The PDK used here is IHP SG13G2 with a modified .lib file: the timing, capacitance and power values were changed, while the .lef, .gds and wire RC files are unchanged. All results below are for the modified .lib, and differ from what the original PDK gives.

`src/rtl/mem_port_arbiter.sv`:
```
// mem_port_arbiter: shares one single-ported unified memory between the
// fetch stage (IF) and the load/store stage (DM). Each grant owns the memory
// for MEM_LAT cycles and completes with a one-cycle ack to its owner.
// DM is preferred because it belongs to the older instruction. A starvation
// counter hands the port to IF after STARVE_MAX consecutive lost arbitrations.
//
// Ports:
//   clk, rst              rising-edge clock, asynchronous active-high reset
//   if_req/if_addr        fetch request (held until if_ack) and its address
//   if_rdata/if_ack       registered fetch data, one-cycle completion pulse
//   dm_req/dm_wen         data request (held until dm_ack), 1 = store
//   dm_addr/dm_wdata      data address and store data
//   dm_rdata/dm_ack       registered load data, one-cycle completion pulse
//   mem_en/mem_wen        memory access active / write enable
//   mem_addr/mem_wdata    latched address and write data during an access
//   mem_rdata             memory read data, valid in the final access cycle
//   busy                  high while an access is in progress
module mem_port_arbiter #(
  parameter int unsigned ADDR_W     = 32,
  parameter int unsigned DATA_W     = 32,
  parameter int unsigned MEM_LAT    = 2,
  parameter int unsigned STARVE_MAX = 4
) (
  input  logic              clk,
  input  logic              rst,
  input  logic              if_req,
  input  logic [ADDR_W-1:0] if_addr,
  output logic [DATA_W-1:0] if_rdata,
  output logic              if_ack,
  input  logic              dm_req,
  input  logic              dm_wen,
  input  logic [ADDR_W-1:0] dm_addr,
  input  logic [DATA_W-1:0] dm_wdata,
  output logic [DATA_W-1:0] dm_rdata,
  output logic              dm_ack,
  output logic              mem_en,
  output logic              mem_wen,
  output logic [ADDR_W-1:0] mem_addr,
  output logic [DATA_W-1:0] mem_wdata,
  input  logic [DATA_W-1:0] mem_rdata,
  output logic              busy
);

  localparam int unsigned CNT_W = $clog2(MEM_LAT + 1);
  localparam int unsigned ST_W  = $clog2(STARVE_MAX + 1);

  typedef enum logic {
    IDLE   = 1'b0,
    ACCESS = 1'b1
  } state_t;

  state_t           state;
  logic [CNT_W-1:0] cnt;
  logic [ST_W-1:0]  starve_cnt;
  logic             owner_dm;

  // DM wins unless IF is waiting and has already lost STARVE_MAX times in a row.
  logic dm_win_c;
  assign dm_win_c = dm_req && !(if_req && (starve_cnt == ST_W'(STARVE_MAX)));

  // Arbitration, access sequencing and completion; mem_addr/mem_wdata/mem_wen
  // double as the latched request registers so requester inputs are ignored
  // once the access has started.
  always_ff @(posedge clk or posedge rst) begin
    if (rst) begin
      state      <= IDLE;
      cnt        <= '0;
      starve_cnt <= '0;
      owner_dm   <= 1'b0;
      if_rdata   <= '0;
      dm_rdata   <= '0;
      if_ack     <= 1'b0;
      dm_ack     <= 1'b0;
      mem_en     <= 1'b0;
      mem_wen    <= 1'b0;
      mem_addr   <= '0;
      mem_wdata  <= '0;
      busy       <= 1'b0;
    end else begin
      if_ack <= 1'b0;
      dm_ack <= 1'b0;
      case (state)
        IDLE: begin
          if (if_req || dm_req) begin
            state  <= ACCESS;
            cnt    <= CNT_W'(MEM_LAT - 1);
            mem_en <= 1'b1;
            busy   <= 1'b1;
            if (dm_win_c) begin
              owner_dm  <= 1'b1;
              mem_addr  <= dm_addr;
              mem_wen   <= dm_wen;
              mem_wdata <= dm_wdata;
              // Only a grant that actually overtakes a waiting fetch counts.
              if (!if_req) begin
                starve_cnt <= '0;
              end else if (starve_cnt != ST_W'(STARVE_MAX)) begin
                starve_cnt <= starve_cnt + ST_W'(1);
              end
            end else begin
              owner_dm   <= 1'b0;
              mem_addr   <= if_addr;
              mem_wen    <= 1'b0;
              starve_cnt <= '0;
            end
          end
        end
        ACCESS: begin
          if (cnt != '0) begin
            cnt <= cnt - CNT_W'(1);
          end else begin
            // Final access cycle: read data is valid now.
            if (!mem_wen) begin
              if (owner_dm) begin
                dm_rdata <= mem_rdata;
              end else begin
                if_rdata <= mem_rdata;
              end
            end
            if (owner_dm) begin
              dm_ack <= 1'b1;
            end else begin
              if_ack <= 1'b1;
            end
            state   <= IDLE;
            mem_en  <= 1'b0;
            mem_wen <= 1'b0;
            busy    <= 1'b0;
          end
        end
        default: begin
          state <= IDLE;
        end
      endcase
    end
  end

endmodule
```
`config.mk`:
```
export PLATFORM = ihp-sg13g2
export DESIGN_NAME = mem_port_arbiter
export DESIGN_NICKNAME = d
export VERILOG_FILES = /design/src/rtl/mem_port_arbiter.sv
export SDC_FILE = /design/constraint.sdc
export NUM_CORES = 1
export LEC_CHECK = 0
export BUFFER_PORTS_ARGS = -buffer_cell sg13g2_buf_4
export CORE_MARGIN = 20
export CORE_UTILIZATION = 52
export DETAILED_ROUTE_END_ITERATION = 16
export LIB_FILES = /design/modified/sg13g2_stdcell_typ_1p20V_25C.lib
export PLACE_DENSITY_LB_ADDON = 0.08
export REMOVE_ABC_BUFFERS = 1
export SLEW_MARGIN = 0
export SYNTH_ARGS = -nofsm -noshare
export SYNTH_HDL_FRONTEND = slang
export SYNTH_SLANG_ARGS = --single-unit
```
`constraint.sdc`:
```
create_clock -name clk -period 3.4 [get_ports clk]
set_input_delay 0.34 -clock clk [delete_from_list [all_inputs] [get_ports clk]]
set_output_delay 0.34 -clock clk [all_outputs]
set_load 0.01 [all_outputs]
```
`ihp-sg13g2_excerpts/config.mk`:
```
# Excerpt of ihp-sg13g2/config.mk
# A value set with ?= is a default, which the design's own settings replace.
export DONT_USE_CELLS += \
sg13g2_lgcp_1 \
sg13g2_sighold \
sg13g2_slgcp_1 \
sg13g2_dfrbp_2
export CORE_MARGIN ?= 17.5
export PLACE_DENSITY ?= 0.65
export MIN_ROUTING_LAYER    ?= Metal2
export MAX_ROUTING_LAYER    ?= Metal5
```
`ihp-sg13g2_excerpts/tech.lef`:
```
# Excerpt of ihp-sg13g2/lef/sg13g2_tech.lef
LAYER Metal2
  TYPE ROUTING ;
  DIRECTION VERTICAL ;
  PITCH 0.48 ;
  WIDTH 0.20 ;
END Metal2
LAYER Metal3
  TYPE ROUTING ;
  DIRECTION HORIZONTAL ;
  PITCH 0.42 ;
  WIDTH 0.20 ;
END Metal3
LAYER Metal4
  TYPE ROUTING ;
  DIRECTION VERTICAL ;
  PITCH 0.48 ;
  WIDTH 0.20 ;
END Metal4
LAYER Metal5
  TYPE ROUTING ;
  DIRECTION HORIZONTAL ;
  PITCH 0.42 ;
  WIDTH 0.20 ;
END Metal5
# Excerpt of ihp-sg13g2/lef/sg13g2_stdcell.lef
SITE CoreSite
  CLASS CORE ;
  SIZE 0.48 BY 3.78 ;
END CoreSite
```
`ihp-sg13g2_excerpts/setRC.tcl`:
```
# Excerpt of ihp-sg13g2/setRC.tcl
# kohm/um and pF/um, for estimates until the routed wires are extracted.
set_layer_rc -layer Metal2 -resistance 2.53519E-03 -capacitance 1.69121E-04
set_layer_rc -layer Metal3 -resistance 1.54329E-03 -capacitance 1.82832E-04
set_layer_rc -layer Metal4 -resistance 6.31424E-04 -capacitance 1.66454E-04
set_layer_rc -layer Metal5 -resistance 6.84051E-04 -capacitance 8.57431E-05
set_wire_rc -signal -resistance 2.07259E-03 -capacitance 1.73072E-04
set_wire_rc -clock -resistance 2.48603E-03 -capacitance 1.44812E-04
```
`ihp-sg13g2_excerpts/modified/cells.lib`:
```
/* modified .lib: these are not the original PDK's values */
/* An excerpt, not the whole library; the values are the modified ones that the flow read. Cells:
   for some kinds of gate, the type with the most total area after synthesis of the first run. It
   also covers part of the worst setup path after synthesis of the first run. Delay tables are given
   for some arcs of that path, cut to the rows and columns near its slews and loads. Of an arc's
   conditions, only those that set its delay on the path are kept. Further tables are examples, with
   their first few index points only. Everything else is left out. */
/* /design/modified/sg13g2_stdcell_typ_1p20V_25C.lib (modified) */
library (sg13g2_stdcell_typ_1p20V_25C) {
  delay_model : table_lookup;
  capacitive_load_unit (1,pf);
  leakage_power_unit : "1pW";
  time_unit : "1ns";
  voltage_unit : "1V";
  nom_voltage : 1.2;
  power_lut_template (POWER_7x7ds1) {
    variable_1 : input_transition_time;
    variable_2 : total_output_net_capacitance;
  }
  lu_table_template (TIMING_DELAY_7x7ds1) {
    variable_1 : input_net_transition;
    variable_2 : total_output_net_capacitance;
  }
  power_lut_template (passive_POWER_7x1ds1) {
    variable_1 : input_transition_time;
  }
  cell (sg13g2_a21o_1) {
    area : 12.7008;
    pin (X) {
      direction : "output";
      function : "((A1*A2)+B1)";
      timing () {
        related_pin : "A2";
        timing_sense : positive_unate;
        timing_type : combinational;
        when : "!B1";
        cell_fall (TIMING_DELAY_7x7ds1) {
          index_1 ("0.0186, 0.0966");
          index_2 ("0.001, 0.0234");
          values ( \
            "0.0623429, 0.10232", \
            "0.0817185, 0.122104" \
          );
        }
      }
    }
    pin (A1) {
      direction : "input";
      capacitance : 0.00285346;
    }
    pin (A2) {
      direction : "input";
      capacitance : 0.00294771;
    }
    pin (B1) {
      direction : "input";
      capacitance : 0.00276321;
    }
  }
  cell (sg13g2_a22oi_1) {
    area : 10.8486;
    cell_leakage_power : 147.197;
    pin (Y) {
      direction : "output";
      function : "!((A1*A2)+(B1*B2))";
      internal_power () {
        related_pin : "B2";
        rise_power (POWER_7x7ds1) {
          index_1 ("0.0186, 0.0966");
          index_2 ("0.001, 0.0234");
          values ( \
            "0.00205639, 0.00225057", \
            "0.00184595, 0.00207088" \
          );
        }
      }
    }
    pin (A1) {
      direction : "input";
      capacitance : 0.00325879;
    }
    pin (A2) {
      direction : "input";
      capacitance : 0.00325047;
    }
    pin (B1) {
      direction : "input";
      capacitance : 0.00318976;
    }
    pin (B2) {
      direction : "input";
      capacitance : 0.00316616;
    }
  }
  cell (sg13g2_and2_1) {
    area : 9.072;
    pin (X) {
      direction : "output";
      function : "(A*B)";
      timing () {
        related_pin : "B";
        timing_sense : positive_unate;
        timing_type : combinational;
        cell_fall (TIMING_DELAY_7x7ds1) {
          index_1 ("0.0186, 0.0966, 0.174");
          index_2 ("0.001, 0.0234");
          values ( \
            "0.0430114, 0.0825755", \
            "0.0681561, 0.108512", \
            "0.0846034, 0.125903" \
          );
        }
      }
    }
    pin (A) {
      direction : "input";
      capacitance : 0.0020849;
    }
    pin (B) {
      direction : "input";
      capacitance : 0.00207962;
    }
  }
  cell (sg13g2_and3_1) {
    area : 12.7008;
    cell_leakage_power : 262.525;
    pin (X) {
      direction : "output";
      function : "(A*B*C)";
    }
    pin (A) {
      direction : "input";
      capacitance : 0.00207929;
    }
    pin (B) {
      direction : "input";
      capacitance : 0.00206182;
    }
    pin (C) {
      direction : "input";
      capacitance : 0.00206843;
    }
  }
  cell (sg13g2_buf_1) {
    area : 7.2576;
    pin (X) {
      direction : "output";
      function : "A";
      timing () {
        related_pin : "A";
        timing_sense : positive_unate;
        timing_type : combinational;
        cell_fall (TIMING_DELAY_7x7ds1) {
          index_1 ("0.0186, 0.0966, 0.174");
          index_2 ("0.001, 0.0234");
          values ( \
            "0.0284571, 0.0582611", \
            "0.0461599, 0.0767534", \
            "0.0569273, 0.0882706" \
          );
        }
      }
    }
    pin (A) {
      direction : "input";
      capacitance : 0.00226339;
    }
  }
  cell (sg13g2_buf_2) {
    area : 9.072;
    pin (X) {
      direction : "output";
      function : "A";
      timing () {
        related_pin : "A";
        timing_sense : positive_unate;
        timing_type : combinational;
        cell_rise (TIMING_DELAY_7x7ds1) {
          index_1 ("0.0186, 0.0966");
          index_2 ("0.001, 0.0468");
          values ( \
            "0.0302769, 0.0681491", \
            "0.0504945, 0.0889504" \
          );
        }
      }
    }
    pin (A) {
      direction : "input";
      capacitance : 0.00261926;
    }
  }
  cell (sg13g2_buf_8) {
    area : 23.5872;
    cell_leakage_power : 969.766;
    pin (X) {
      direction : "output";
      function : "A";
    }
    pin (A) {
      direction : "input";
      capacitance : 0.00856578;
    }
  }
  cell (sg13g2_dfrbpq_1) {
    area : 48.9888;
    cell_leakage_power : 663.671;
    pin (Q) {
      direction : "output";
      function : "IQ";
      timing () {
        related_pin : "CLK";
        timing_sense : non_unate;
        timing_type : rising_edge;
        cell_rise (TIMING_DELAY_7x7ds1) {
          index_1 ("0.0186, 0.0966");
          index_2 ("0.001, 0.0234, 0.039");
          values ( \
            "0.112545, 0.15952, 0.190708", \
            "0.139596, 0.186985, 0.218256" \
          );
        }
      }
    }
    pin (CLK) {
      direction : "input";
      capacitance : 0.00210496;
      internal_power () {
        rise_power (passive_POWER_7x1ds1) {
          index_1 ("0.0186, 0.0966");
          values ( \
            "0.00740136, 0.00714254" \
          );
        }
      }
    }
    pin (D) {
      direction : "input";
      capacitance : 0.00107891;
    }
    pin (RESET_B) {
      direction : "input";
      capacitance : 0.00386586;
    }
    ff (IQ,IQN) {
      clear : "RESET_B'";
      clocked_on : "CLK";
      next_state : "D";
    }
  }
  cell (sg13g2_inv_1) {
    area : 5.4432;
    cell_leakage_power : 74.9738;
    pin (Y) {
      direction : "output";
      function : "!(A)";
      timing () {
        related_pin : "A";
        timing_sense : negative_unate;
        timing_type : combinational;
        cell_rise (TIMING_DELAY_7x7ds1) {
          index_1 ("0.0186, 0.0966");
          index_2 ("0.001, 0.0234, 0.039");
          values ( \
            "0.0154235, 0.0636727, 0.0961028", \
            "0.0298751, 0.0955342, 0.129256" \
          );
        }
      }
    }
    pin (A) {
      direction : "input";
      capacitance : 0.00237998;
    }
  }
  cell (sg13g2_mux2_1) {
    area : 18.144;
    cell_leakage_power : 325.167;
    pin (X) {
      direction : "output";
      function : "(!S*A0)+(S*A1)";
      timing () {
        related_pin : "S";
        timing_sense : negative_unate;
        timing_type : combinational;
        when : "(A0 * !A1)";
        cell_fall (TIMING_DELAY_7x7ds1) {
          index_1 ("0.0186, 0.0966");
          index_2 ("0.001, 0.0234");
          values ( \
            "0.0887085, 0.130998", \
            "0.110075, 0.152318" \
          );
        }
      }
      internal_power () {
        related_pin : "S";
        rise_power (POWER_7x7ds1) {
          index_1 ("0.0186, 0.0966");
          index_2 ("0.001, 0.0234");
          values ( \
            "0.00689835, 0.0071876", \
            "0.00682893, 0.00710351" \
          );
        }
      }
    }
    pin (A0) {
      direction : "input";
      capacitance : 0.00222444;
    }
    pin (A1) {
      direction : "input";
      capacitance : 0.00230769;
    }
    pin (S) {
      direction : "input";
      capacitance : 0.00404025;
    }
  }
  cell (sg13g2_nand2_1) {
    area : 7.2576;
    cell_leakage_power : 84.4954;
    pin (Y) {
      direction : "output";
      function : "!(A*B)";
      timing () {
        related_pin : "A";
        timing_sense : negative_unate;
        timing_type : combinational;
        cell_rise (TIMING_DELAY_7x7ds1) {
          index_1 ("0.0186, 0.0966");
          index_2 ("0.001, 0.0234, 0.039");
          values ( \
            "0.0211277, 0.0807801, 0.120989", \
            "0.0406462, 0.120447, 0.162091" \
          );
        }
      }
    }
    pin (A) {
      direction : "input";
      capacitance : 0.00253962;
    }
    pin (B) {
      direction : "input";
      capacitance : 0.00262075;
    }
  }
  cell (sg13g2_nor2_1) {
    area : 7.2576;
    cell_leakage_power : 107.801;
    pin (Y) {
      direction : "output";
      function : "!(A+B)";
    }
    pin (A) {
      direction : "input";
      capacitance : 0.00240214;
    }
    pin (B) {
      direction : "input";
      capacitance : 0.00230606;
    }
  }
  cell (sg13g2_nor2_2) {
    area : 10.8864;
    pin (Y) {
      direction : "output";
      function : "!(A+B)";
      timing () {
        related_pin : "B";
        timing_sense : negative_unate;
        timing_type : combinational;
        cell_rise (TIMING_DELAY_7x7ds1) {
          index_1 ("0.0186, 0.0966");
          index_2 ("0.001, 0.0234");
          values ( \
            "0.0170835, 0.0546245", \
            "0.0283717, 0.0732831" \
          );
        }
      }
    }
    pin (A) {
      direction : "input";
      capacitance : 0.00458462;
    }
    pin (B) {
      direction : "input";
      capacitance : 0.00442741;
    }
  }
  cell (sg13g2_o21ai_1) {
    area : 9.072;
    cell_leakage_power : 186.161;
    pin (Y) {
      direction : "output";
      function : "!((A1+A2)*B1)";
      timing () {
        related_pin : "A1";
        timing_sense : negative_unate;
        timing_type : combinational;
        cell_rise (TIMING_DELAY_7x7ds1) {
          index_1 ("0.0186, 0.0966");
          index_2 ("0.001, 0.0234");
          values ( \
            "0.0401049, 0.134176", \
            "0.057209, 0.153619" \
          );
        }
      }
    }
    pin (A1) {
      direction : "input";
      capacitance : 0.00236009;
    }
    pin (A2) {
      direction : "input";
      capacitance : 0.00233842;
    }
    pin (B1) {
      direction : "input";
      capacitance : 0.00224674;
    }
  }
  cell (sg13g2_or2_1) {
    area : 9.072;
    cell_leakage_power : 220.598;
    pin (X) {
      direction : "output";
      function : "(A+B)";
      timing () {
        related_pin : "A";
        timing_sense : positive_unate;
        timing_type : combinational;
        cell_rise (TIMING_DELAY_7x7ds1) {
          index_1 ("0.0186, 0.0966, 0.174");
          index_2 ("0.001, 0.0234, 0.039");
          values ( \
            "0.0326927, 0.0709578, 0.0961489", \
            "0.0542476, 0.0928162, 0.118038", \
            "0.0681483, 0.107221, 0.132419" \
          );
        }
      }
    }
    pin (A) {
      direction : "input";
      capacitance : 0.00241938;
    }
    pin (B) {
      direction : "input";
      capacitance : 0.00225118;
    }
  }
  cell (sg13g2_xor2_1) {
    area : 14.5152;
    cell_leakage_power : 255.047;
    pin (X) {
      direction : "output";
      function : "(A^B)";
      timing () {
        related_pin : "A";
        timing_sense : non_unate;
        timing_type : combinational;
        cell_rise (TIMING_DELAY_7x7ds1) {
          index_1 ("0.0186, 0.0966");
          index_2 ("0.001, 0.0234");
          values ( \
            "0.0364102, 0.118214", \
            "0.0541506, 0.138736" \
          );
        }
      }
    }
    pin (A) {
      direction : "input";
      capacitance : 0.00476857;
    }
    pin (B) {
      direction : "input";
      capacitance : 0.00426256;
    }
  }
}
```
Results with the modified .lib:
# [Word-level counts from Yosys, hierarchy flattened]
# Index checks and enable logic that the tools add are counted.
[word_totals] word_cells=59 reg_bits=139 input_bits=133
[classes] n_eq_ne=6 n_bitwise=4 add_sub_neg=2 mux=23 reduce_logical=12
[ops] cell="2-to-1 mux 32 bit" n=1
[ops] cell="2-to-1 mux 1 bit" n=13
[ops] cell="2-to-1 mux 3 bit" n=3
[ops] cell="AND reduction 4 bit" n=2
[ops] cell="case mux 1 bit (2 select lines)" n=3
[ops] cell="AND reduction 2 bit" n=3
[ops] cell="AND reduction 3 bit" n=2
[ops] cell="2-to-1 mux 2 bit" n=2
[ops] cell="!= test 2 bit (second input constant)" n=2
[ops] cell="inverter 1 bit" n=4
[ops] cell="case mux 2 bit (2 select lines)" n=1
[ops] cell="adder 3 x 1 -> 3 bit (second input constant)" n=1
[ops] cell="== test 3 bit (second input constant)" n=1
[ops] cell="!= test 3 x 2 -> 1 bit (second input constant)" n=1
[ops] cell="!= test 3 bit (second input constant)" n=1
[ops] cell="logical AND 1 bit" n=2
[ops] cell="!= test 2 x 1 -> 1 bit (second input constant)" n=1
[ops] cell="nonzero test 2 bit" n=1
[ops] cell="subtractor 2 x 1 -> 2 bit (second input constant)" n=1
[ops] cell="zero test 1 bit" n=1
[ops] cell="logical OR 1 bit" n=1

# [Depth between registers and ports, before layout]
# Gate-level depths: netlist of the first run.
[logic_depth] word_depth=7 depth_mapped=6

# [Worst setup path after synthesis of the first run]
# Ideal clock, no wire load.
[synth_timing] path_kind="in2reg" from="input port if_req" to="register mem_wdata[0]" cell_stages=6 slack_ns=2.603 required_ns=3.315 arrival_ns=0.712 path_cell_list="and2_1 a21o_1 buf_1 nor2_2 buf_2 mux2_1"
[synth_between] elab_chain_len=4
[synth_lines] element="start, declared" line="26" text="input logic if_req,"
[synth_lines] element="logical AND 1 bit" line="59" text="assign dm_win_c = dm_req && !(if_req && (starve_cnt == ST_W'(STARVE_MAX)));"
[synth_lines] element="zero test 1 bit" line="59"
[synth_lines] element="logical AND 1 bit" line="59"
[synth_lines] element="AND reduction 3 bit (no source line) (*)"
[synth_lines] element="end signal, assigned" line="93" text="mem_wdata <= dm_wdata;"
[synth_lines] element="end, declared" line="39" text="output logic [DATA_W-1:0] mem_wdata,"
# Every way passes the cells marked *; elsewhere a longest branch is shown, timed or not.
# A chain may end at the register's enable or synchronous reset.

# [Cells and area after synthesis of the first run, for the excerpt's cell types]
[synth_cell_usage] cell="dfrbpq_1" n=139 total_area_um2=6809.4
[synth_cell_usage] cell="mux2_1" n=92 total_area_um2=1669.2
[synth_cell_usage] cell="a22oi_1" n=34 total_area_um2=368.9
[synth_cell_usage] cell="nand2_1" n=37 total_area_um2=268.5
[synth_cell_usage] cell="inv_1" n=38 total_area_um2=206.8
[synth_cell_usage] cell="buf_8" n=6 total_area_um2=141.5
[synth_cell_usage] cell="buf_1" n=16 total_area_um2=116.1
[synth_cell_usage] cell="nor2_1" n=9 total_area_um2=65.3
[synth_cell_usage] cell="o21ai_1" n=5 total_area_um2=45.4
[synth_cell_usage] cell="buf_2" n=3 total_area_um2=27.2
[synth_cell_usage] cell="a21o_1" n=2 total_area_um2=25.4
[synth_cell_usage] cell="or2_1" n=2 total_area_um2=18.1
[synth_cell_usage] cell="xor2_1" n=1 total_area_um2=14.5
[synth_cell_usage] cell="and3_1" n=1 total_area_um2=12.7
[synth_cell_usage] cell="nor2_2" n=1 total_area_um2=10.9
[synth_cell_usage] cell="and2_1" n=1 total_area_um2=9.1
[synth_cell_usage] cell="types not in the excerpt (9)" n=47 total_area_um2=495.3
[synth_cell_usage] cell="total" n=434 total_area_um2=10304.5

# [Slew, load and delay along the worst setup path after synthesis of the first run]
# Ideal clock, no wire load.
[synth_launch] path_kind="in2reg" input_arrival_ns=0.3400
[synth_arcs] cell="and2_1" pins="B -> X" edges="fall -> fall" input_transition_ns=0.0000 load_pF=0.0060 arc_delay_ns=0.0459
[synth_arcs] cell="a21o_1" pins="A2 -> X" edges="fall -> fall" input_transition_ns=0.0208 load_pF=0.0022 arc_delay_ns=0.0651
[synth_arcs] cell="buf_1" pins="A -> X" edges="fall -> fall" input_transition_ns=0.0157 load_pF=0.0160 arc_delay_ns=0.0478
[synth_arcs] cell="nor2_2" pins="B -> Y" edges="fall -> rise" input_transition_ns=0.0315 load_pF=0.0161 arc_delay_ns=0.0452
[synth_arcs] cell="buf_2" pins="A -> X" edges="rise -> rise" input_transition_ns=0.0474 load_pF=0.0408 arc_delay_ns=0.0708
[synth_arcs] cell="mux2_1" pins="S -> X" edges="rise -> fall" input_transition_ns=0.0500 load_pF=0.0011 arc_delay_ns=0.0975
[synth_capture] arrival_ns=0.7122 required_ns=3.3154 slack_ns=2.6032

Results with the modified .lib:
==> results of run 1 <==
## cells in the final DEF, fill, tap and decap left out
cell      Yosys  final
and2_1        1      1
mux2_2        4      4
or2_1         2      2
nor2_2        1      1
a21oi_1      34     34
nor2b_1       1      1
xor2_1        1      1
o21ai_1       5      5
mux2_1       92     92
nand2b_1      2      2
buf_8         6     33
and3_1        1      1
inv_1        38     38
buf_1        16     63
dfrbpq_1    139    139
a22oi_1      34     34
a21o_1        2      2
nand3_1       1      1
nor3_2        2      2
nand2b_2      1      1
nor3_1        1      1
nor2_1        9      9
buf_16        0     16
nand2_1      37     37
buf_4         1    265
## state kept, by name, summed over array words and instances, names as in the netlist
| signal | cells |
|---|---|
| busy | 1 |
| cnt | 2 |
| dm_ack | 1 |
| dm_rdata | 32 |
| if_ack | 1 |
| if_rdata | 32 |
| mem_addr | 32 |
| mem_wdata | 32 |
| mem_wen | 1 |
| owner_dm | 1 |
| starve_cnt | 3 |
| state | 1 |
## critical path: stages
cell	delay, ns
buf_4	0.03
inv_1	0.08
buf_1	0.10
buf_1	0.11
buf_1	0.11
buf_1	0.09
buf_1	0.09
buf_1	0.11
## power by group
part / switching, mW / internal (mW)
Clock: 0.540 / 1.03
Combinational: 0.840 / 0.998
Sequential: 0.322 / 2.23
Total: 1.70 / 4.26
## kinds of logic (layout without fill, tap and decap cells)
group / Yosys count / count (layout) / share of synthesized area
DFF: 139 / 139 / 0.6608
muxes: 96 / 96 / 0.1697
AOI/OAI and AO/OA: 75 / 75 / 0.07260
buffers and inverters: 64 / 415 / 0.04913
and+or+nand+nor: 59 / 59 / 0.04631
xor gates and xnor gates: 1 / 1 / 0.001409
## metrics by stage
stage | util | setup slack [ns] | instance area, sq um
after floorplan | - | 1.608 | 10010
after global placement | 0.7461 | 2.282 | 14230
after detailed placement | 0.7461 | 2.231 | 14230
after CTS | 0.8291 | 2.410 | 15810
after global routing | 0.8291 | 2.333 | 15810
final | 0.8291 | 2.408 | 15810
## synthesized netlist by cell type (all sizes together)
master / count / area (sq um)
or2: 2 / 18.14
buf: 26 / 299.4
inv: 38 / 206.8
nand2b: 3 / 32.66
nand3: 1 / 9.072
dfrbpq: 139 / 6809
nand2: 37 / 268.5
a21o: 2 / 25.40
a22oi: 34 / 368.9
a21oi: 34 / 308.4
nor3: 3 / 41.73
and2: 1 / 9.072
o21ai: 5 / 45.36
mux2: 96 / 1749
nor2: 10 / 76.20
nor2b: 1 / 9.072
xor2: 1 / 14.52
and3: 1 / 12.70
## per-layer routing
| layer | up-vias | share of wire |
|---|---|---|
| Metal4 | 0 | 0.012 |
| Metal1 | 2296 | - |
| Metal2 | 2146 | 0.54 |
| Metal5 | - | 0 |
| Metal3 | 58 | 0.45 |
## cell type report
cell class / count / area (sq um) / share of cell area
Clock buffer: 60 / 1584 / 0.1002
Inverter: 38 / 206.8 / 0.01308
Multi-Input combinational cell: 231 / 2990 / 0.1891
Sequential cell: 139 / 6809 / 0.4306
Timing Repair Buffer: 317 / 4224 / 0.2671
## worst max path at each step
stage                     slack, ns           end  cells past startpoint    from
final                          2.41   mem_addr[7]                      8     rst
after global routing           2.33  mem_addr[16]                     11  if_req
after CTS                      2.41   mem_addr[7]                      8     rst
after detailed placement       2.23  mem_addr[10]                      8     rst
after global placement         2.28  mem_addr[10]                      8     rst
after floorplan                1.61          busy                      1     rst
==> results.md, run 1 <==
* Metal3 WL at 11680 um
* Final hold viol count at 0
* Crit. End Element: asynchronous set/reset pin
* I/O pins at 266
* Violated checks: max-fanout violations
* Finish-stage setup viols at 0
* Fraction of layout cells with a size suffix above 1 at 0.4102
* Max FO, Critical Path at 8
* Synthesis Warnings at 1
* Drt initial violations at 210
* Worst hold path type: register to register
* Setup tns final at 0 ns
* Inserted Clock Buffers at 49
* Vias in the first global route at 5020
* Clock transition at the registers of the reported paths at 0.01 ns
* Outcome: finished with violations
* PwrDens at 376.8 nW/um^2
* CTS Root Buffer Type: buf_8
* Worst-skew pair later-pin latency at 0.18 ns
* Pin count of the biggest net entering global routing at 17
* Grt Metal3 use at 0.1691
* Final #Nets at 909
* CTS tree: done
* Tightest Pin Transition at 0.1808 ns
* Area delta synth->final at 53.45%
* Sequential fraction of the synthesis area at 0.6608
* Gpl congestion at 0.6127
* Overall Power at 5.959 mW
* PostCTS Resize Cnt at 0
* Reg2Reg Setup Slack at 2.45 ns
* R2R Path End: mem_addr[16]
* Tap cells at 0
* Ant. Diodes at 0
* Tcrit/Tclk final at 0.2919
* Critical path startpoint category: input port
* WL per Instance at 33.30 um
* Clock Sinks at 139
* RSZ-0062 raised after global routing: no
* DP Cell Count at 725
* First-pass GRT wire length at 38450 um
* Post-Syn Area at 10310 sq um
* Initial Util at 0.5403
* Skew final at 0.01123 ns
* Metal2 WL at 14140 um
* GR Util Metal2 at 0.2654
* Clk buf depth at 3
* Die area at 32680 sq um
* Fin crit period at 0.9924 ns
* Fillers at 632
* Max-fanout violation count at 1
* Grt ovf at 0
* Post-CTS setup buffers at 0
* Die width at 180.8 um
* Hold Slack at 0.1637 ns
* Vias at 4500
* Lkg Pwr at 575.3 nW
* Post-route insts no fill at 785
* Slew HR at 0.9279
* Hold_buf cts at 0
* Data arrival, critical path at 1.06 ns
* First-pass DRT Iterations at 4
* Total wire length at 26140 um
* # DRC at 0
* Buffers on Ports at 265
* Cells after Synth at 434
* Critical path class: input port to asynchronous set/reset pin
* Maximum Capacitance Violations at 0
* Worst vdd ir at 0.005856 V
* End of the worst hold path: if_ack
* GRT Max-Usage Layer: Metal2
* Metal4 usage at 0.002188
* Post-synthesis register bit count at 139
* Post-route ant nets at 0
* Row count at 36
* Initial antenna violation count at 0
* Fmax at 1.008 GHz
* Metal4 routed WL at 317 um
* CORE AREA at 19070 sq um
* Avg Cell Area, Syn at 23.75 sq um
* Count of pins over their slew limit at 0
* Post-synthesis cell type count at 25
* Hold depth at 1
* Total track usage at 0.1063
* FF-to-FF path depth at 9
* Final HPWL DP at 20660 um
* Die height at 180.8 um
* WP data required at 3.47 ns
* Via density at 5.732
* R2r startpoint: state
* Hold Crit Start: owner_dm
* H-tree level count at 5
(Power assumes the default switching activity.)
==> inputs of run 2 (changes only) <==
- CORE_UTILIZATION: 52 -> 44
- clock period: 3.4 -> 0.9 ns (I/O delays scaled with it)
Results with the modified .lib:
==> run 2 against run 1 <==
The flow still finishes with violations (max-fanout violations). Clock-buffer cell count unchanged. Hold slack got worse by 0.15 ns. Global-route usage decreased by 1.5 points. Largest power group unchanged.
==> results.md, run 2 (synthesis results as in run 1) <==
* Outcome: finished with violations
* Violated checks: max-fanout violations
* Clock network power share at 0.263 (about the same)
* Final hold viol count at 0 (unchanged)
* Gpl congestion at 0.6148 (+0.34%)
* CTS Root Buffer Type: buf_8
* R2R Path End: if_rdata[19]
* Overall Power at 22.35 mW (+280%)
* Pin count of the biggest net entering global routing at 17 (unchanged)
* Die area at 37270 sq um (+14%)
* Crit. End Element: register
* H-tree level count at 5 (unchanged)
* Grt ovf at 0 (unchanged)
* Slew HR at 0.9308 (+0.002940)
* Commonest non-fill, non-tap cell in the layout: buf_4
* PwrDens at 1406 nW/um^2 (+270%)
* Hold Slack at 0.01449 ns (-0.1492 ns)
* Clock transition at the registers of the reported paths at 0.01 ns (about the same)
* Post-CTS setup buffers at 0 (unchanged)
* Inserted Clock Buffers at 49 (unchanged)
* Final #Nets at 918 (+0.99%)
* FF-to-FF path depth at 5 (-4)
* Total track usage at 0.09098 (-0.01537)
* Total wire length at 25580 um (-2.2%)
* R2r startpoint: state
* Vias in the first global route at 4959 (-1.2%)
* CORE AREA at 22500 sq um (+18%)
* RSZ-0062 raised after global routing: no
* Hold Crit Start: dm_wen
* Switching share of power at 0.2782 (-0.007279)
* Most frequent cells in the layout: buf_4 (265), dfrbpq_1 (139), mux2_1 (92)
* Hold_buf cts at 0 (unchanged)
* CTS tree: done
* Clock Sinks at 139 (unchanged)
* Tcrit/Tclk final at 0.8660
* Via density at 5.470 (-4.6%)
* Psw at 6.219 mW (+270%)
* Critical path startpoint category: register
* Finish-stage setup viols at 0 (unchanged)
* Count of pins over their slew limit at 0 (unchanged)
* # DRC at 0 (unchanged)
* Sequential power share at 0.430 (about the same)
* Maximum Capacitance Violations at 0 (unchanged)
* Comb power frac at 0.307 (about the same)
* End of the worst hold path: mem_wen
* Critical path class: register to register
* Hold depth at 3 (+2)
* Tightest Pin Transition at 0.1734 ns (-0.007370 ns)
* Tap cells at 0 (unchanged)
* Area delta synth->final at 54.30%
* Cell-internal power at 16.13 mW (+280%)
* Die width at 193.0 um (+6.8%)
* Worst-skew pair later-pin latency at 0.18 ns (about the same)
* First-pass GRT wire length at 37400 um (-2.7%)
* Vias at 4343 (-3.5%)
* Max-fanout violation count at 1 (unchanged)
* WL per Instance at 32.21 um (-3.3%)
* Drt initial violations at 207 (-1.4%)
* Final HPWL DP at 21120 um (+2.2%)
* Reg2Reg Setup Slack at 0.12 ns (-2.33 ns)
* Worst hold path type: input port to register
* Max FO, Critical Path at 8 (unchanged)
* Initial Util at 0.4580 (-0.08234)
* Buffers on Ports at 265 (unchanged)
* Worst vdd ir at 0.01911 V (+230%)
* Post-route ant nets at 0 (unchanged)
* Fraction of layout cells with a size suffix above 1 at 0.4207 (+0.01046)
* Skew final at 0.003639 ns (-0.007587 ns)
* Initial antenna violation count at 0 (unchanged)
* Ant. Diodes at 0 (unchanged)
* Row count at 39 (+8.3%)
* Clk buf depth at 3 (unchanged)
* Fmax at 1.283 GHz
* Data arrival, critical path at 0.87 ns (-0.19 ns)
* Lkg Pwr at 935.8 nW (+63%)
* I/O pins at 266 (unchanged)
* WP data required at 0.99 ns (-2.48 ns)
* PostCTS Resize Cnt at 0 (unchanged)
* Die height at 193.0 um (+6.8%)
* Fin crit period at 0.7794 ns
* First-pass DRT Iterations at 4 (unchanged)
* Fillers at 948 (+50%)
-- run 2: layout make-up --
class | instances | area (sq um) | area share
clock buffers | 60 | 1584 | 0.09961
inverters | 38 | 206.8 | 0.01301
repair buffers | 326 | 4311 | 0.2711
flip-flops and latches | 139 | 6809 | 0.4282
multi-input cells | 231 | 2990 | 0.1880
-- run 2: worst max-delay path by stage --
stage,startpoint,to,slack (ns),cells after the start
finish,state,if_rdata[19],0.12,5
global route,state,dm_rdata[14],0.05,5
CTS,state,dm_rdata[30],0.11,5
detailed placement,state,dm_rdata[30],0.11,5
global placement,state,dm_rdata[30],0.14,5
floorplan,rst,busy,-0.64,1
-- run 2: power by group through the flow --
stage / Sequential [mW] / Clock [mW] / Combinational [mW]
5_1_grt: 9.88 / 6.24 / 7.45
4_1_cts: 9.65 / 5.95 / 7.00
6_report: 9.61 / 5.87 / 6.87
3_3_place_gp: 9.58 / 0 / 6.82
3_5_place_dp: 9.60 / 0 / 6.99
2_1_floorplan: 9.82 / 0 / 2.40
-- run 2: routing by layer --
metal	GRT usage	vias to the layer above	wire, um
Metal5	0	-	0
Metal4	0.0003628	0	168
Metal3	0.1586	30	12610
Metal2	0.2102	1987	12800
Metal1	-	2326	-
-- run 2: stage by stage --
step	setup TNS [ns]	util	instance area (sq um)	setup slack, ns	std cells
4_1_cts	0	0.7067	15900	0.1064	794
5_1_grt	0	0.7067	15900	0.04961	794
6_report	0	0.7067	15900	0.1206	794
3_3_place_gp	0	0.6363	14320	0.1448	734
2_1_floorplan	-89.27	-	10010	-0.6422	408
3_5_place_dp	0	0.6363	14320	0.1085	734
-- run 2: critical path: stages (launching register included) --
cell and delay (ns):
dfrbpq_1 0.18, nand2b_2 0.06, or2_1 0.10, nor3_2 0.14, buf_1 0.10, mux2_1 0.11
==> inputs of run 3 (changes only) <==
- PLACE_DENSITY: unset -> 0.78
- PLACE_DENSITY_LB_ADDON: 0.08 -> unset
Results with the modified .lib:
==> run 3 against run 2 <==
The run still ends with max-fanout violations unresolved. Non-clock buffer count increased by 33. Flip-flop and latch count did not move. Fmax is essentially flat. Die area is the same. Worst setup slack is essentially flat. First-iteration DRC count is 11% higher. Clock skew grew 0.016 ns. Clock-buffer cell count unchanged. Largest power group unchanged. Highest routed layer unchanged.
==> results.md, run 3 (synthesis results as in run 1) <==
* Outcome: finished with violations
* Violated checks: max-fanout violations
* Fillers at 862 (-9.1%)
* Post-CTS setup buffers at 0 (unchanged)
* H-tree level count at 5 (unchanged)
* Clk buf depth at 3 (unchanged)
* Drt initial violations at 230 (+11%)
* Slew HR at 0.9407 (+0.009827)
* Hold Crit Start: dm_wen
* Lkg Pwr at 908.7 nW (-2.9%)
* Reg area at 6809 sq um (unchanged)
* Most frequent cells in the layout: buf_4 (267), dfrbpq_1 (139), mux2_1 (92)
* Switching share of power at 0.2937 (+0.01551)
* Maximum Capacitance Violations at 0 (unchanged)
* FF-to-FF path depth at 6 (+1)
* Row count at 39 (unchanged)
* Buffers on Ports at 265 (unchanged)
* Die height at 193.0 um (unchanged)
* Fmax at 1.283 GHz (about the same)
* CP max stage delay at 0.18 ns (about the same)
* CP delay by family, top: simple AND/OR/NAND/NOR gates
* Metal4 routed WL at 359 um (+110%)
* Final HPWL DP at 21460 um (+1.6%)
* Clock Sinks at 139 (unchanged)
* First-pass GRT wire length at 38690 um (+3.5%)
* Initial antenna violation count at 0 (unchanged)
* Psw at 6.746 mW (+8.5%)
* Data arrival, critical path at 0.88 ns (about the same)
* Cell-internal power at 16.22 mW (+0.54%)
* Fin crit period at 0.7794 ns (-0.00003500 ns)
* Total wire length at 28990 um (+13%)
* Max-fanout violation count at 1 (unchanged)
* Tap cells at 0 (unchanged)
* Die width at 193.0 um (unchanged)
* Metal3 WL at 13340 um (+5.8%)
* Tcrit/Tclk final at 0.8660 (about the same)
* Finish-stage setup viols at 0 (unchanged)
* Vias at 4736 (+9.0%)
* Post-route ant nets at 0 (unchanged)
* Fraction of layout cells with a size suffix above 1 at 0.4160 (-0.004694)
* WL per Instance at 35.06 um (+8.8%)
* Final hold viol count at 0 (unchanged)
* Critical path startpoint category: register
* PwrDens at 1395 nW/um^2 (-0.73%)
* Count of pins over their slew limit at 0 (unchanged)
* Metal2 WL at 15290 um (+19%)
* WP data required at 1.00 ns (about the same)
* Gpl congestion at 0.6268 (+2.0%)
* Skew final at 0.01925 ns (+0.01561 ns)
* Area delta synth->final at 59.70%
* Clock network power share at 0.261 (-0.002)
* Critical path class: register to register
* Clock transition at the registers of the reported paths at 0.01 ns (about the same)
* Worst hold path type: input port to register
* Pin count of the biggest net entering global routing at 17 (unchanged)
* Hold depth at 3 (unchanged)
* Tightest Pin Transition at 0.1488 ns (-0.02464 ns)
* Worst-skew pair later-pin latency at 0.19 ns (about the same)
* Via density at 5.727 (+4.7%)
* Area of the multi-input gates at 2990 sq um (unchanged)
* # DRC at 0 (unchanged)
* Worst vdd ir at 0.01383 V (-28%)
* Ant. Diodes at 0 (unchanged)
* Inserted Clock Buffers at 49 (unchanged)
* DP Cell Count at 740 (+0.82%)
* Total track usage at 0.09422 (+0.003235)
* Comb power frac at 0.317 (+0.010)
* First-pass DRT Iterations at 4 (unchanged)
* CORE AREA at 22500 sq um (unchanged)
* Initial Util at 0.4580 (unchanged)
* Crit-path slowest cell: dfrbpq_1
* Post-route insts no fill at 827 (+4.2%)
* Cell chain of the critical path: nand2b_2 -> or2_1 -> nor3_2 -> buf_2 -> buf_1 -> mux2_1
* Final #Nets at 951 (+3.6%)
* Final instance area at 16460 sq um (+3.5%)
* CTS Root Buffer Type: buf_8
* I/O pins at 266 (unchanged)
* R2r startpoint: state
* Commonest non-fill, non-tap cell in the layout: buf_4
* PostCTS Resize Cnt at 0 (unchanged)
* Vias in the first global route at 4966 (+0.14%)
* Reg2Reg Setup Slack at 0.12 ns (about the same)
* Max FO, Critical Path at 8 (unchanged)
* Die area at 37270 sq um (unchanged)
* Sequential power share at 0.422 (-0.008)
* R2R Path End: if_rdata[16]
* Hold_buf cts at 0 (unchanged)
* Setup tns final at 0 ns (unchanged)
* Bufs and invs on worst path at 2 (+1)
* End of the worst hold path: mem_wen
* DP Area at 14430 sq um (+0.81%)
* Grt ovf at 0 (unchanged)
* Crit. End Element: register
* CTS tree: done
* RSZ-0062 raised after global routing: no
-- run 3: cell types whose count changed in the layout (fill, tap and decap cells not counted) --
cell	change
buf_8	+3
buf_1	-4
dlygate4sd3_1	+27
buf_2	+5
buf_4	+2
-- run 3: worst min-delay path, cell delays in order --
cell     delay, ns
buf_4         0.03
inv_1         0.02
o21ai_1       0.03
-- run 3: how the worst max path moves through the flow --
stage,slack (ns),end,cells after the start,start
floorplan,-0.64,busy,1,rst
CTS,0.12,if_rdata[18],6,state
detailed placement,0.12,if_rdata[21],6,state
finish,0.12,if_rdata[16],6,state
global placement,0.17,if_rdata[21],6,state
global route,0.07,if_rdata[12],6,state
-- run 3: final cells by class --
class / count / share of cell area
Clock buffer: 60 / 0.09624
Inverter: 38 / 0.01257
Multi-Input combinational cell: 231 / 0.1817
Sequential cell: 139 / 0.4137
Timing Repair Buffer: 359 / 0.2958
-- run 3: per-layer routing --
| layer | vias up | track usage | share of wire |
|---|---|---|---|
| Metal5 | - | 0 | 0 |
| Metal4 | 0 | 0 | 0.012 |
| Metal3 | 76 | 0.1582 | 0.46 |
| Metal2 | 2274 | 0.2258 | 0.53 |
| Metal1 | 2386 | - | - |
-- run 3: power groups by stage --
stage | clock network (mW) | registers [mW] | logic, mW
3_3_place_gp | 0 | 9.55 | 6.90
2_1_floorplan | 0 | 9.82 | 2.40
3_5_place_dp | 0 | 9.61 | 7.08
6_report | 6.00 | 9.70 | 7.27
5_1_grt | 6.33 | 9.92 | 7.85
4_1_cts | 5.97 | 9.66 | 7.17
-- run 3: stage by stage --
step	worst slack, ns	util	hold WS (ns)	power (mW)
after detailed placement	0.1220	0.6414	0.1709	16.69
after global placement	0.1732	0.6411	0.1699	16.45
after CTS	0.1243	0.7118	0.01062	22.80
after floorplan	-0.6422	-	0.1574	12.21
final	0.1206	0.7314	0.02104	22.97
after global routing	0.07421	0.7314	-0.01927	24.10
